===== config.mk =====
export PLATFORM = asap7
export DESIGN_NAME = sram16_ctrl_flat
export DESIGN_NICKNAME = d
export VERILOG_FILES = /design/src/rtl/sram16_pkg.sv /design/src/rtl/sram16_ctrl_if.sv /design/src/rtl/sram16_wait_cnt.sv /design/src/rtl/sram16_ctrl.sv /design/src/flat_wrapper.sv
export SDC_FILE = /design/constraint.sdc
export NUM_CORES = 1
export LEC_CHECK = 0
export ABC_AREA = 1
export BUFFER_PORTS_ARGS = -buffer_cell BUFx4_ASAP7_75t_R
export CAP_MARGIN = 20
export CORE_ASPECT_RATIO = 1.25
export CORE_MARGIN = 3
export CORE_UTILIZATION = 50
export CORNER = WC
export CTS_BUF_LIST = BUFx16f_ASAP7_75t_R
export CTS_CLUSTER_DIAMETER = 25
export DETAILED_ROUTE_END_ITERATION = 12
export PLACE_DENSITY = 0.79
export SYNTH_ARGS = -nofsm -noshare
export SYNTH_HDL_FRONTEND = slang
export SYNTH_SLANG_ARGS = --single-unit

===== constraint.sdc =====
# times in ps, capacitances in fF
create_clock -name clock -period 450 [get_ports clock]
set_input_delay 90 -clock clock [delete_from_list [all_inputs] [get_ports clock]]
set_output_delay 90 -clock clock [all_outputs]
set_load 2 [all_outputs]

===== src/rtl/sram16_pkg.sv =====
// rtl/sram16_pkg.sv - shared types and constants for the 16-bit async SRAM controller
package sram16_pkg;

  localparam int CNT_W = 4;

  localparam int WAIT_MIN = 1;
  localparam int WAIT_MAX = 15;
  localparam int TURN_MIN = 0;
  localparam int TURN_MAX = 3;

  localparam logic [2:0] S_IDLE       = 3'd0;
  localparam logic [2:0] S_WR_SETUP   = 3'd1;
  localparam logic [2:0] S_WR_PULSE   = 3'd2;
  localparam logic [2:0] S_WR_HOLD    = 3'd3;
  localparam logic [2:0] S_RD_ACCESS  = 3'd4;
  localparam logic [2:0] S_RD_CAPTURE = 3'd5;
  localparam logic [2:0] S_TURN       = 3'd6;

  typedef enum logic [2:0] {
    IDLE       = S_IDLE,
    WR_SETUP   = S_WR_SETUP,
    WR_PULSE   = S_WR_PULSE,
    WR_HOLD    = S_WR_HOLD,
    RD_ACCESS  = S_RD_ACCESS,
    RD_CAPTURE = S_RD_CAPTURE,
    TURN       = S_TURN
  } state_t;

  // A phase of N cycles loads N-1 so the state advances on the zero flag.
  function automatic logic [CNT_W-1:0] cnt_load(input int cycles);
    return (cycles > 0) ? CNT_W'(cycles - 1) : '0;
  endfunction

endpackage


===== src/rtl/sram16_ctrl_if.sv =====
// rtl/sram16_ctrl_if.sv - request/response bus between a fabric master and the SRAM controller
interface sram16_ctrl_if #(
  parameter int ADDR_W = 18
) ();

  logic              req_valid;
  logic              req_ready;
  logic              req_write;
  logic [ADDR_W-1:0] req_addr;
  logic [15:0]       req_wdata;
  logic [1:0]        req_wmask;
  logic              rsp_valid;
  logic [15:0]       rsp_rdata;

  modport master (
    output req_valid, req_write, req_addr, req_wdata, req_wmask,
    input  req_ready, rsp_valid, rsp_rdata
  );

  modport slave (
    input  req_valid, req_write, req_addr, req_wdata, req_wmask,
    output req_ready, rsp_valid, rsp_rdata
  );

endinterface


===== src/rtl/sram16_wait_cnt.sv =====
// rtl/sram16_wait_cnt.sv - loadable down-counter with zero flag for strobe timing
module sram16_wait_cnt
  import sram16_pkg::*;
(
  input  logic             clock,
  input  logic             reset_n,
  input  logic             load,
  input  logic [CNT_W-1:0] load_value,
  input  logic             dec,
  output logic             zero
);

  logic [CNT_W-1:0] count;

  always_ff @(posedge clock) begin
    if (!reset_n) begin
      count <= '0;
    end else if (load) begin
      count <= load_value;
    end else if (dec && (count != '0)) begin
      count <= count - 1'b1;
    end
  end

  assign zero = (count == '0);

endmodule


===== src/rtl/sram16_ctrl.sv =====
// rtl/sram16_ctrl.sv - single-word bus master for a 16-bit async SRAM behind a registered pad cell
module sram16_ctrl
  import sram16_pkg::*;
#(
  parameter int ADDR_W      = 18,
  parameter int WAIT_CYCLES = 2,
  parameter int TURN_CYCLES = 1
) (
  input  logic              clock,
  input  logic              reset_n,
  sram16_ctrl_if.slave      bus,
  output logic [15:0]       io_write,
  output logic              io_write_enable,
  input  logic [15:0]       io_read,
  output logic [ADDR_W-1:0] sram_addr,
  output logic              sram_ce_n,
  output logic              sram_oe_n,
  output logic              sram_we_n,
  output logic              sram_lb_n,
  output logic              sram_ub_n
);

  if (WAIT_CYCLES < WAIT_MIN || WAIT_CYCLES > WAIT_MAX) begin : g_bad_wait
    $error("sram16_ctrl: WAIT_CYCLES out of range");
  end
  if (TURN_CYCLES < TURN_MIN || TURN_CYCLES > TURN_MAX) begin : g_bad_turn
    $error("sram16_ctrl: TURN_CYCLES out of range");
  end

  localparam logic [CNT_W-1:0] WAIT_LOAD = cnt_load(WAIT_CYCLES);
  localparam logic [CNT_W-1:0] TURN_LOAD = cnt_load(TURN_CYCLES);

  state_t           state;
  logic             accept;
  logic             cnt_ld;
  logic             cnt_dec;
  logic [CNT_W-1:0] cnt_val;
  logic             cnt_zero;

  assign accept = (state == IDLE) && bus.req_ready && bus.req_valid;

  // Counter is loaded on the edge that enters a timed phase, so that phase lasts exactly N cycles.
  always_comb begin
    cnt_ld  = 1'b0;
    cnt_dec = 1'b0;
    cnt_val = WAIT_LOAD;
    case (state)
      IDLE:       cnt_ld = accept && !bus.req_write;
      WR_SETUP:   cnt_ld = 1'b1;
      RD_CAPTURE: begin
        cnt_ld  = 1'b1;
        cnt_val = TURN_LOAD;
      end
      WR_PULSE, RD_ACCESS, TURN: cnt_dec = 1'b1;
      default: ;
    endcase
  end

  sram16_wait_cnt u_wait_cnt (
    .clock      (clock),
    .reset_n    (reset_n),
    .load       (cnt_ld),
    .load_value (cnt_val),
    .dec        (cnt_dec),
    .zero       (cnt_zero)
  );

  always_ff @(posedge clock) begin
    if (!reset_n) begin
      state           <= IDLE;
      bus.req_ready   <= 1'b0;
      bus.rsp_valid   <= 1'b0;
      bus.rsp_rdata   <= '0;
      io_write        <= '0;
      io_write_enable <= 1'b0;
      sram_addr       <= '0;
      sram_ce_n       <= 1'b1;
      sram_oe_n       <= 1'b1;
      sram_we_n       <= 1'b1;
      sram_lb_n       <= 1'b1;
      sram_ub_n       <= 1'b1;
    end else begin
      bus.rsp_valid <= 1'b0;
      case (state)
        IDLE: begin
          if (!bus.req_ready) begin
            bus.req_ready <= 1'b1;
          end else if (accept) begin
            bus.req_ready <= 1'b0;
            sram_addr     <= bus.req_addr;
            sram_ce_n     <= 1'b0;
            if (bus.req_write) begin
              state           <= WR_SETUP;
              io_write        <= bus.req_wdata;
              io_write_enable <= 1'b1;
              sram_lb_n       <= ~bus.req_wmask[0];
              sram_ub_n       <= ~bus.req_wmask[1];
            end else begin
              state     <= RD_ACCESS;
              sram_oe_n <= 1'b0;
              sram_lb_n <= 1'b0;
              sram_ub_n <= 1'b0;
            end
          end
        end
        // Pad registers write data, so WE falls one cycle after the enable to see valid pins.
        WR_SETUP: begin
          state     <= WR_PULSE;
          sram_we_n <= 1'b0;
        end
        WR_PULSE: begin
          if (cnt_zero) begin
            state     <= WR_HOLD;
            sram_we_n <= 1'b1;
          end
        end
        WR_HOLD: begin
          state           <= IDLE;
          bus.req_ready   <= 1'b1;
          io_write_enable <= 1'b0;
          sram_ce_n       <= 1'b1;
          sram_lb_n       <= 1'b1;
          sram_ub_n       <= 1'b1;
        end
        RD_ACCESS: begin
          if (cnt_zero) begin
            state <= RD_CAPTURE;
          end
        end
        // io_read lags the pins by one register, hence the extra capture cycle with strobes held.
        RD_CAPTURE: begin
          bus.rsp_valid <= 1'b1;
          bus.rsp_rdata <= io_read;
          sram_ce_n     <= 1'b1;
          sram_oe_n     <= 1'b1;
          sram_lb_n     <= 1'b1;
          sram_ub_n     <= 1'b1;
          if (TURN_CYCLES == 0) begin
            state         <= IDLE;
            bus.req_ready <= 1'b1;
          end else begin
            state <= TURN;
          end
        end
        TURN: begin
          if (cnt_zero) begin
            state         <= IDLE;
            bus.req_ready <= 1'b1;
          end
        end
        default: begin
          state         <= IDLE;
          bus.req_ready <= 1'b0;
        end
      endcase
    end
  end

endmodule


===== src/flat_wrapper.sv =====
// flat-port wrapper written by rule: the top's interface ports become plain ports
module sram16_ctrl_flat import sram16_pkg::*;
#(
  parameter int ADDR_W      = 18,
  parameter int WAIT_CYCLES = 2,
  parameter int TURN_CYCLES = 1
)
  (clock, reset_n, io_write, io_write_enable, io_read, sram_addr, sram_ce_n, sram_oe_n, sram_we_n, sram_lb_n, sram_ub_n, bus_req_valid, bus_req_write, bus_req_addr, bus_req_wdata, bus_req_wmask, bus_req_ready, bus_rsp_valid, bus_rsp_rdata);
  sram16_ctrl_if #(.ADDR_W(ADDR_W)) bus_i ();
  input  logic clock;
  input  logic reset_n;
  output logic [15:0] io_write;
  output logic io_write_enable;
  input  logic [15:0] io_read;
  output logic [ADDR_W-1:0] sram_addr;
  output logic sram_ce_n;
  output logic sram_oe_n;
  output logic sram_we_n;
  output logic sram_lb_n;
  output logic sram_ub_n;
  input wire logic [$bits(bus_i.req_valid)-1:0] bus_req_valid;
  input wire logic [$bits(bus_i.req_write)-1:0] bus_req_write;
  input wire logic [$bits(bus_i.req_addr)-1:0] bus_req_addr;
  input wire logic [$bits(bus_i.req_wdata)-1:0] bus_req_wdata;
  input wire logic [$bits(bus_i.req_wmask)-1:0] bus_req_wmask;
  output wire logic [$bits(bus_i.req_ready)-1:0] bus_req_ready;
  output wire logic [$bits(bus_i.rsp_valid)-1:0] bus_rsp_valid;
  output wire logic [$bits(bus_i.rsp_rdata)-1:0] bus_rsp_rdata;
  assign bus_i.req_valid = bus_req_valid;
  assign bus_i.req_write = bus_req_write;
  assign bus_i.req_addr = bus_req_addr;
  assign bus_i.req_wdata = bus_req_wdata;
  assign bus_i.req_wmask = bus_req_wmask;
  assign bus_req_ready = bus_i.req_ready;
  assign bus_rsp_valid = bus_i.rsp_valid;
  assign bus_rsp_rdata = bus_i.rsp_rdata;
  sram16_ctrl #(.ADDR_W(ADDR_W), .WAIT_CYCLES(WAIT_CYCLES), .TURN_CYCLES(TURN_CYCLES)) u_core (.clock(clock), .reset_n(reset_n), .bus(bus_i), .io_write(io_write), .io_write_enable(io_write_enable), .io_read(io_read), .sram_addr(sram_addr), .sram_ce_n(sram_ce_n), .sram_oe_n(sram_oe_n), .sram_we_n(sram_we_n), .sram_lb_n(sram_lb_n), .sram_ub_n(sram_ub_n));
endmodule

* Word level (Yosys, flattened, before mapping)
Cells that the tools add are included.
** Word-level totals
- Register bits after elaboration :: 65
- Output and inout port bits :: 58
- Word-level logic and storage cells :: 92
** Cells by class
- Add/sub/neg operators :: 1
- Equal/unequal tests :: 13
- Mux-type cells :: 37
- Bitwise operators :: 3
- Reduce and logical (&&, ||, !) cells :: 25
** Operators by type and width (count)
- $mux 1 :: 20
- $mux 3 :: 6
- $pmux 3 s6 :: 1
- $pmux 1 s2 :: 7
- $reduce_and 4->1 :: 3
- $ne 2x1->1 const B :: 5
- $reduce_bool 2->1 :: 5
- $eq 3x3->1 const B :: 3
- $mux 4 :: 2
- $eq 3x2->1 const B :: 2
- $reduce_and 3->1 :: 2
- $reduce_and 5->1 :: 1
- $logic_and 1x1->1 :: 4
- $logic_not 4->1 :: 1
- $ne 2x2->1 const B :: 2
- $pmux 1 s4 :: 1
- $reduce_and 2->1 :: 2
- $reduce_bool 4->1 :: 1
- $reduce_or 2->1 :: 2
- $reduce_or 4->1 :: 1
- $sub 4x1->4 const B :: 1
- $eq 3x1->1 const B :: 1
- $logic_not 3->1 :: 1
- $not 1->1 :: 3
- 2 further kinds :: 2

* Depth between registers and ports, before layout
Gate-level depths: netlist of run 1.
- Word-level depth :: 6
- Gate-level depth with buffers :: 8
- Gate-level depth less buffers :: 7

* Hierarchy
From an unflattened synthesis of run 1, not the netlist that was laid out.
** Second synthesis, totals
- Cell total of the unflattened synthesis :: 373
- Area, all modules :: 48.347 µm²
** Modules (own cells, without submodules)
- sram16_ctrl :: instances 1, cells an instance 339, area each 44.046 µm²
- sram16_wait_cnt :: instances 1, cells an instance 34, area each 4.301 µm²

* Worst setup path before layout of run 1
No wires, ideal clock.
- Path type :: reg2reg
- Start :: reg u_core.state[0]
- End :: reg u_core.io_write[0]
- Library setup time :: 29.9 ps
- Arrival :: 330.2 ps
- Required time :: 420.1 ps
- Setup slack :: 89.9 ps
- Cell stages (with the launch flop) :: 9
- Path through :: DFFHQNx1 BUFx12f AND2x4 NAND2x2 NOR2x2 NAND2x2 BUFx12f NAND2x1 AOI21x1
** Between the ends
- Word-level cells in the longest chain between the ends :: 4
** Ends and longest elaborated chain
- start: declaration :: line sram16_ctrl.sv:33 : state_t state;
- start signal: assignment :: line sram16_ctrl.sv:70 : state <= IDLE;
- start signal: assignment :: line sram16_ctrl.sv:93 : state <= WR_SETUP;
- start signal: assignment :: line sram16_ctrl.sv:99 : state <= RD_ACCESS;
- $logic_not 3->1 * :: line sram16_ctrl.sv:40, sram16_ctrl.sv:84
- $logic_and 1x1->1 (2 in series) :: line sram16_ctrl.sv:40 : assign accept = (state == IDLE) && bus.req_ready && bus.req_valid;
- $reduce_and 4->1 (no line) *
- end signal: assignment :: line sram16_ctrl.sv:94 : io_write <= bus.req_wdata;
- end: declaration :: line sram16_ctrl.sv:12 : output logic [15:0] io_write,
Every way passes the cells marked *; elsewhere a longest branch is shown, timed or not.
A chain may end at the register's enable or synchronous reset.

* Worst setup path after layout of run 1
- Start :: reg u_core.state[0]
- End :: reg, netlist name u_core.bus.rsp_rdata[4]
** Between the ends
- Word-level cells in the longest chain between the ends :: 1
** Ends and longest elaborated chain
- $eq 3x3->1 :: line sram16_ctrl.sv:84 : case (state)
Every way passes these cells.

==> results.txt, run 1 <==
- Overall die width: 14.4 um
* Hold WC Path Type: in2reg
- CTS tree: built
- Final critical delay including setup and external delays: 391 ps
- The number of clock buffers added by TritonCTS is 9.
* WP buf/inv: 1
- Least-Margin Pin Slew: 204 ps
- WL M3: 409 um
- The number of cells on the worst reg-to-reg path is 5.
- CP max stage cell: DFFHQNx1
* Wire length of the first global-routing pass: 1580 um
- For this run, design rule violations remaining after detail routing come to 0.
* Number of hold violations in the final report: 0
- After clock tree synthesis, the repair step resized 0 gates.
- H-tree Lvls: 3
- In this run the cell area of the synthesized design comes to 43.8 um^2.
- The critical path in this run is classified as reg2reg.
- Traced cell by cell, the critical path runs through BUFx2 > NOR2x1 > NAND2x1 > NOR2x1 > AO22x1.
- A synthesized cell averages 0.132 um^2.
* Reg-to-reg critical path endpoint: u_core.bus.rsp_rdata[4]
- Clock-pin slew was measured on the worst setup and hold paths at 14 ps.
- The detailed router used layers up to and including M5.
- Top Family by Delay on Critical Path: simple AND/OR/NAND/NOR gates
- Most frequent cell on the critical path: NOR2x1
- Clock Latency Late Sink: 64 ps
- Setup repair after global routing left no endpoint under its margin.
* Core footprint: 83.1 um^2
* Number of antenna repair diodes: 0
* Final HPWL DP: 867 um
- Routability congestion estimate: 0.514
* Setup TNS: 0 ps
* Effective utilization at floorplan: 52.8%
- Minimum setup slack among reg-to-reg paths: 59 ps
- The worst hold path passes through 2 cells.
- In this run the power density over the cells is 7150 nW/um^2.
- In this run the deepest clock path goes through 2 buffers.
- VDD sags by at most 0.00284 V.
- Startpoint of the tightest hold check path: reset_n
- Pin count of the biggest net entering global routing: 38
* Synthesized instance count: 331
- Result of the run: finished, final reports clean
* Count of filler cells inserted in the layout: 436
- Summed over all cells, the static leakage comes to 847 nW.
* Sinks on the clock net: 65
- Synth area leaders: DFFHQNx1 (43%), AOI21x1 (11%), NAND2x1 (9.4%)
- Final Max Slew Viols: 0
- Headroom to the max-slew limit came out at 36.2%.
* Portion of synthesized cell area occupied by the leading cell type: 43.2%
* Worst setup skew after layout: 4.18 ps
- Detailed routing placed a total of 146 um of wire on M4.
- MaxCap Viol Count: 0
* Syn. warnings: 1
- CP Data Arrival Time: 432 ps
- Area added between synthesis and finish: 35.0%
- Nature of the critical path endpoint: flip-flop
- Number of global-route vias before repair: 2861
- # port buffers: 113
- Maximum achievable frequency: 2560 MHz
- Data on the critical path is required at its endpoint by 491 ps.
* Top-level I/O count: 114
* Reg2reg start: u_core.state[0]
* Total global-route track usage: 5.47%
- Detailed Route Iter0 Violations: 72
* Drt total wl: 1050 um
- Of the cells placed in the final design, the portion with a size suffix greater than 1 is 34.1%.
* Post-synth top area cell: DFFHQNx1
* Hold buffers post-CTS: 0
* Final Instance Area: 59.2 um^2
- Synthesis produced a netlist with a net count of 387.
- Slowest Stage Delay on Critical Path: 107 ps
- For this run the aggregate overflow at the end of global routing stands at 0.
- Ratio of routed vias to standard cells: 5.73
* Detailed Routing Iterations Pass 1: 2
- Across all layers, the routed design uses 2997 vias.
- Number of storage elements in the synthesis netlist: 65
* Post-CTS setup buffer count: 0
- Rows: 37
* Cell chosen for the clock root: BUFx16f
- Launching element type of the critical path: flip-flop
* Die Height: 16.5 um
- Setup violations remaining at the end of the flow were counted as 0.
- The die covers 237 um^2.
* WHS Endpoint: u_core.sram_lb_n
- The detail route stage leaves a number of antenna-violating nets equal to 0.
- Dividing the detail-routed wire length by the instance count gives 2.01 um.
* Post-placement cell area: 55.9 um^2
- Sequential-to-total area share from yosys stat: 43.2%
- Of all nets on the critical path, the largest fanout is 17.
- After detailed routing, the wire length on M2 is 362 um.
- Share of the clock period used by the worst path after layout: 87.0%
- Counting distinct cell types in the post-synthesis netlist gives 28.
- For this run, the post-layout net count is 501.
## synthesized netlist by cell type, drive strengths merged
cell / number
INV: 73
DFFHQN: 65
NAND2: 50
AOI21: 43
OAI21: 27
AO22: 16
BUF: 16
NOR2: 16
NAND3: 6
AND2: 5
AND3: 3
NOR3: 3
OA21: 3
AO21: 2
XOR2: 2
OAI22: 1
## logic make-up after synthesis
group | count (synthesis) | share of synthesized area [%]
buf+inv | 89 | 12.3
simple gates | 83 | 18.9
xor+xnor | 2 | 0.732
flops | 65 | 43.2
compound gates | 92 | 24.8
## layout make-up
type / count / area, um^2 / area share [%]
multi-input combinational: 177 / 19.5 / 32.9
timing repair buffer: 119 / 12.0 / 20.3
inverter: 73 / 3.31 / 5.59
sequential: 65 / 19.0 / 32.0
clock inverter: 6 / 0.365 / 0.616
clock buffer: 9 / 2.89 / 4.88
tap: 74 / 2.16 / 3.65
## placed cells by master (no fill, tap or decap), drive strengths merged
master    n
AND2      5
AND3      3
AO21      2
AO22     16
AOI21    43
BUF     128
DFFHQN   65
INV      79
NAND2    50
NAND3     6
NOR2     16
NOR3      3
OA21      3
OAI21    27
OAI22     1
XOR2      2
## state kept, by name, summed over array words and instances, names as in the netlist
signal                   cells
u_core.bus.req_ready         1
u_core.bus.rsp_rdata        16
u_core.bus.rsp_valid         1
u_core.io_write             16
u_core.io_write_enable       1
u_core.sram_addr            18
u_core.sram_ce_n             1
u_core.sram_lb_n             1
u_core.sram_oe_n             1
u_core.sram_ub_n             1
u_core.sram_we_n             1
u_core.state                 3
u_core.u_wait_cnt.count      4
## through the flow
| step | setup WS [ps] | total power, W | hold WS, ps | utilization (%) | cells |
|---|---|---|---|---|---|
| 3_5_place_dp | 56.1 | 0.000260 | 77.8 | 67.3 | 508 |
| 5_1_grt | 36.1 | 0.000437 | 59.3 | 71.3 | 523 |
| 3_3_place_gp | 60.7 | 0.000259 | 76.2 | 67.3 | 508 |
| 2_1_floorplan | 89.9 | 0.000230 | 74.4 | - | 331 |
| 4_1_cts | 59.0 | 0.000427 | 58.8 | 71.3 | 523 |
| 6_report | 58.7 | 0.000424 | 59.8 | 71.3 | 523 |
## power by group
group	total [W]	switching [W]	internal, W
Combinational	0.0000929	0.0000493	0.0000430
Sequential	0.000163	0.00000709	0.000156
Clock	0.000167	0.0000577	0.000110
## worst register-to-register path, stage delays in order (launching register included)
cell and delay, ps:
DFFHQNx1 107, BUFx2 58, NOR2x1 32, NAND2x1 31, NOR2x1 74, AO22x1 66
## routing by layer
metal / track usage (%) / vias up
M7: 0 / -
M5: 4.20 / 0
M6: 0 / 0
M4: 4.08 / 70
M3: 8.91 / 173
M1: - / 1255
M2: 10.2 / 1499
## how the worst max path moves through the flow
stage | slack, ps | cells after the start | to | startpoint
finish | 59 | 5 | u_core.bus.rsp_rdata[4] | u_core.state[0]
global placement | 61 | 5 | u_core.bus.rsp_rdata[4] | u_core.state[0]
CTS | 59 | 5 | u_core.bus.rsp_rdata[11] | u_core.state[0]
detailed placement | 56 | 5 | u_core.bus.rsp_rdata[11] | u_core.state[0]
global route | 36 | 5 | u_core.bus.rsp_rdata[4] | u_core.state[0]
floorplan | 90 | 8 | u_core.io_write[0] | u_core.state[0]
(Power assumes the default switching activity.)
==> inputs of run 2 (changes only) <==
REMOVE_ABC_BUFFERS = 1   (was not set)
==> results.txt, run 2 (synthesis gave the netlist of run 1 again) <==
* Clock Pin Slew Worst Setup and Hold Paths: 15 ps (about the same)
* Wire length of the first global-routing pass: 1620 um (+2.5%)
- CTS tree: built
* Area added between synthesis and finish: 36.6%
* Count of filler cells inserted in the layout: 469 (+7.6%)
- The peak clock frequency supported by timing was 2560 MHz (about the same).
- The number of max-slew violations in the final report is 0 (unchanged).
- Startpoint of the tightest hold check path: reset_n
- Result of the run: finished, final reports clean
* Core footprint: 83.1 um^2 (unchanged)
- The routed wire length on M3 is 401 um (-2.0%).
* Pin count of the biggest net entering global routing: 38 (unchanged)
- The maximum fanout encountered on the critical timing path came to 16 (-1).
* Average wire length per cell after detail routing: 1.99 um (-0.85%)
- The tightest min-delay check is of the in2reg type.
- The buffers inserted during post-CTS setup optimization was 0 (unchanged).
- Share of layout cells above drive strength 1: 34.4% (+0.29 points)
- Final critical delay including setup and external delays: 391 ps (-0.0816 ps)
- Ratio of routed vias to standard cells: 5.74 (+0.15%)
- Rows: 37 (unchanged)
- Top library cells by usage in the layout, fill and taps aside: BUFx4 (113), INVx1 (70), DFFHQNx1 (65), NAND2x1 (47), AOI21x1 (43)
- Effective utilization at floorplan: 52.8% (unchanged)
- The horizontal extent of the die was 14.4 um (unchanged).
- The overall overflow remaining after global route was 0 (unchanged).
* Sum of routed wire segments on M2: 334 um (-7.7%)
- Least-Margin Pin Slew: 185 ps (-18.9 ps)
* Final HPWL DP: 884 um (+1.9%)
* Drt total wl: 1050 um (-0.48%)
- The number of input and output port buffers inserted is 113 (unchanged).
* Final layout net count: 502 (+0.20%)
- Nature of the critical path endpoint: flip-flop
- The boundary pin count is 114 (unchanged).
- The share of total power in combinational logic came to 20.5% (-1.4 points).
- Final Hold Slack: 63.6 ps (+3.85 ps)
- Detailed Routing Iterations Pass 1: 2 (unchanged)
* Worst setup skew after layout: 3.64 ps (-0.537 ps)
* Largest registers: u_core.sram_addr: 18 flops, u_core.bus.rsp_rdata: 16 flops, u_core.io_write: 16 flops
- Part of the total power dissipated in sequential elements: 36.0% (-2.5 points)
* Clock Latency Late Sink: 64 ps (about the same)
- The first-iteration detailed-routing DRC count was 55 (-24%).
- Leak pwr: 863 nW (+1.9%)
- The number of endpoints with negative hold slack in the final report was 0 (unchanged).
- Max FFs per register: 18 (unchanged)
* Relative slew slack: 42.1% (+5.9 points)
* Post-DRT Antenna Nets: 0 (unchanged)
* MaxCap Viol Count: 0 (unchanged)
* Hold buffers post-CTS: 0 (unchanged)
- Power density of the placed cells: 7560 nW/um^2 (+5.6%)
* Number of design rule violations left after detail routing: 0 (unchanged)
- Setup crit start: u_core.state[0]
- Net switching share of the total power: 26.3% (-0.63 points)
* CP Data Arrival Time: 429 ps (-3 ps)
* Final setup violation count: 0 (unchanged)
* Net switching power of the design: 0.000119 W (+4.4%)
- The M4 wirelength from detailed routing was 194 um (+33%).
- Routability congestion estimate: 0.524 (+2.0%)
- The post-cts repair resize count is 0 (unchanged).
- The total global routing track utilization came to 5.49% (+0.022 points).
- Crit path kind: reg2reg
- Relative contribution of the clock network to total power: 43.5% (+4.0 points)
- Die Height: 16.5 um (unchanged)
- The number of CTS-inserted buffers is 9 (unchanged).
- The cell internal power dissipation was 0.000333 W (+7.9%).
* Max Buffers Root-to-Sink: 2 (unchanged)
- The share of the clock period used by the worst path came to 86.9% (about the same).
- Via total after detailed routing: 3013 (+0.53%)
- The H-tree level count came to 3 (unchanged).
- The tree is rooted in a BUFx16f.
* Total die area: 237 um^2 (unchanged)
- Crit path required time: 488 ps (-3 ps)
- Number of antenna repair diodes: 0 (unchanged)
- More flip-flops sit in one register than any other, and that register is u_core.sram_addr.
* Worst voltage drop across the vdd grid: 0.00284 V (-0.22%)
* Sinks on the clock net: 65 (unchanged)
- Reg2reg start: u_core.state[0]
- Setup repair after global routing left no endpoint under its margin.
- The final non-filler cell area is 59.9 um^2 (+1.2%).
* Launching element type of the critical path: flip-flop
* Post-placement cell area: 56.0 um^2 (+0.10%)
* Number of global-route vias before repair: 3124 (+9.2%)
* Most frequent standard cell in the layout excluding fill and tap cells: BUFx4
-- run 2: cell count changes in the layout (fill, tap and decap cells not counted), sizes merged --
| cell | change |
|---|---|
| INV | -1 |
| BUF | +3 |
-- run 2: final cells by class --
| class | instances | area [um^2] | area share, % |
|---|---|---|---|
| Clock buffer | 11 | 3.53 | 5.89 |
| Multi-Input combinational cell | 177 | 19.5 | 32.5 |
| Sequential cell | 65 | 19.0 | 31.6 |
| Clock inverter | 5 | 0.379 | 0.633 |
| Inverter | 73 | 3.31 | 5.52 |
| Tap cell | 74 | 2.16 | 3.60 |
| Timing Repair Buffer | 120 | 12.1 | 20.2 |
-- run 2: critical path, stage by stage (launching register included) --
cell      delay [ps]
DFFHQNx1         107
AND2x4            53
NAND2x2           22
NOR2x2            43
NAND2x2           83
NAND2x1           30
AOI21x1           22
-- run 2: path summary, 6_finish.rpt --
| kind | cells past startpoint | end | slack [ps] |
|---|---|---|---|
| setup / recovery | 6 | u_core.io_write[10] | 59 |
| hold / removal | 2 | u_core.sram_ub_n | 64 |
| setup reg to reg | 6 | u_core.io_write[10] | 59 |
| hold reg to reg | 1 | u_core.sram_addr[11] | 77 |
-- run 2: power by group through the flow --
stage / logic (W) / clock network (W) / registers (W)
after floorplan: 0.0000576 / 0 / 0.000166
after global placement: 0.0000931 / 0 / 0.000166
after detailed placement: 0.0000940 / 0 / 0.000167
after CTS: 0.0000944 / 0.000199 / 0.000163
after global routing: 0.0000980 / 0.000204 / 0.000164
final: 0.0000927 / 0.000197 / 0.000163
-- run 2: stage by stage --
step / total power, W / std cells / setup TNS, ps / worst slack (ps) / util (%)
global route: 0.000466 / 525 / 0 / 43.0 / 72.1
floorplan: 0.000224 / 315 / -5366 / -231 / -
finish: 0.000453 / 525 / 0 / 58.8 / 72.1
CTS: 0.000457 / 525 / 0 / 59.0 / 72.1
detailed placement: 0.000261 / 509 / 0 / 56.4 / 67.4
global placement: 0.000259 / 509 / 0 / 58.8 / 67.4
-- run 2: layer usage --
| metal | track usage (%) | vias up | part of all wire [%] |
|---|---|---|---|
| M1 | - | 1258 | - |
| M6 | 0 | 0 | 0 |
| M4 | 5.74 | 75 | 19 |
| M5 | 3.74 | 0 | 11 |
| M7 | 0 | - | 0 |
| M3 | 9.05 | 160 | 38 |
| M2 | 9.10 | 1520 | 32 |
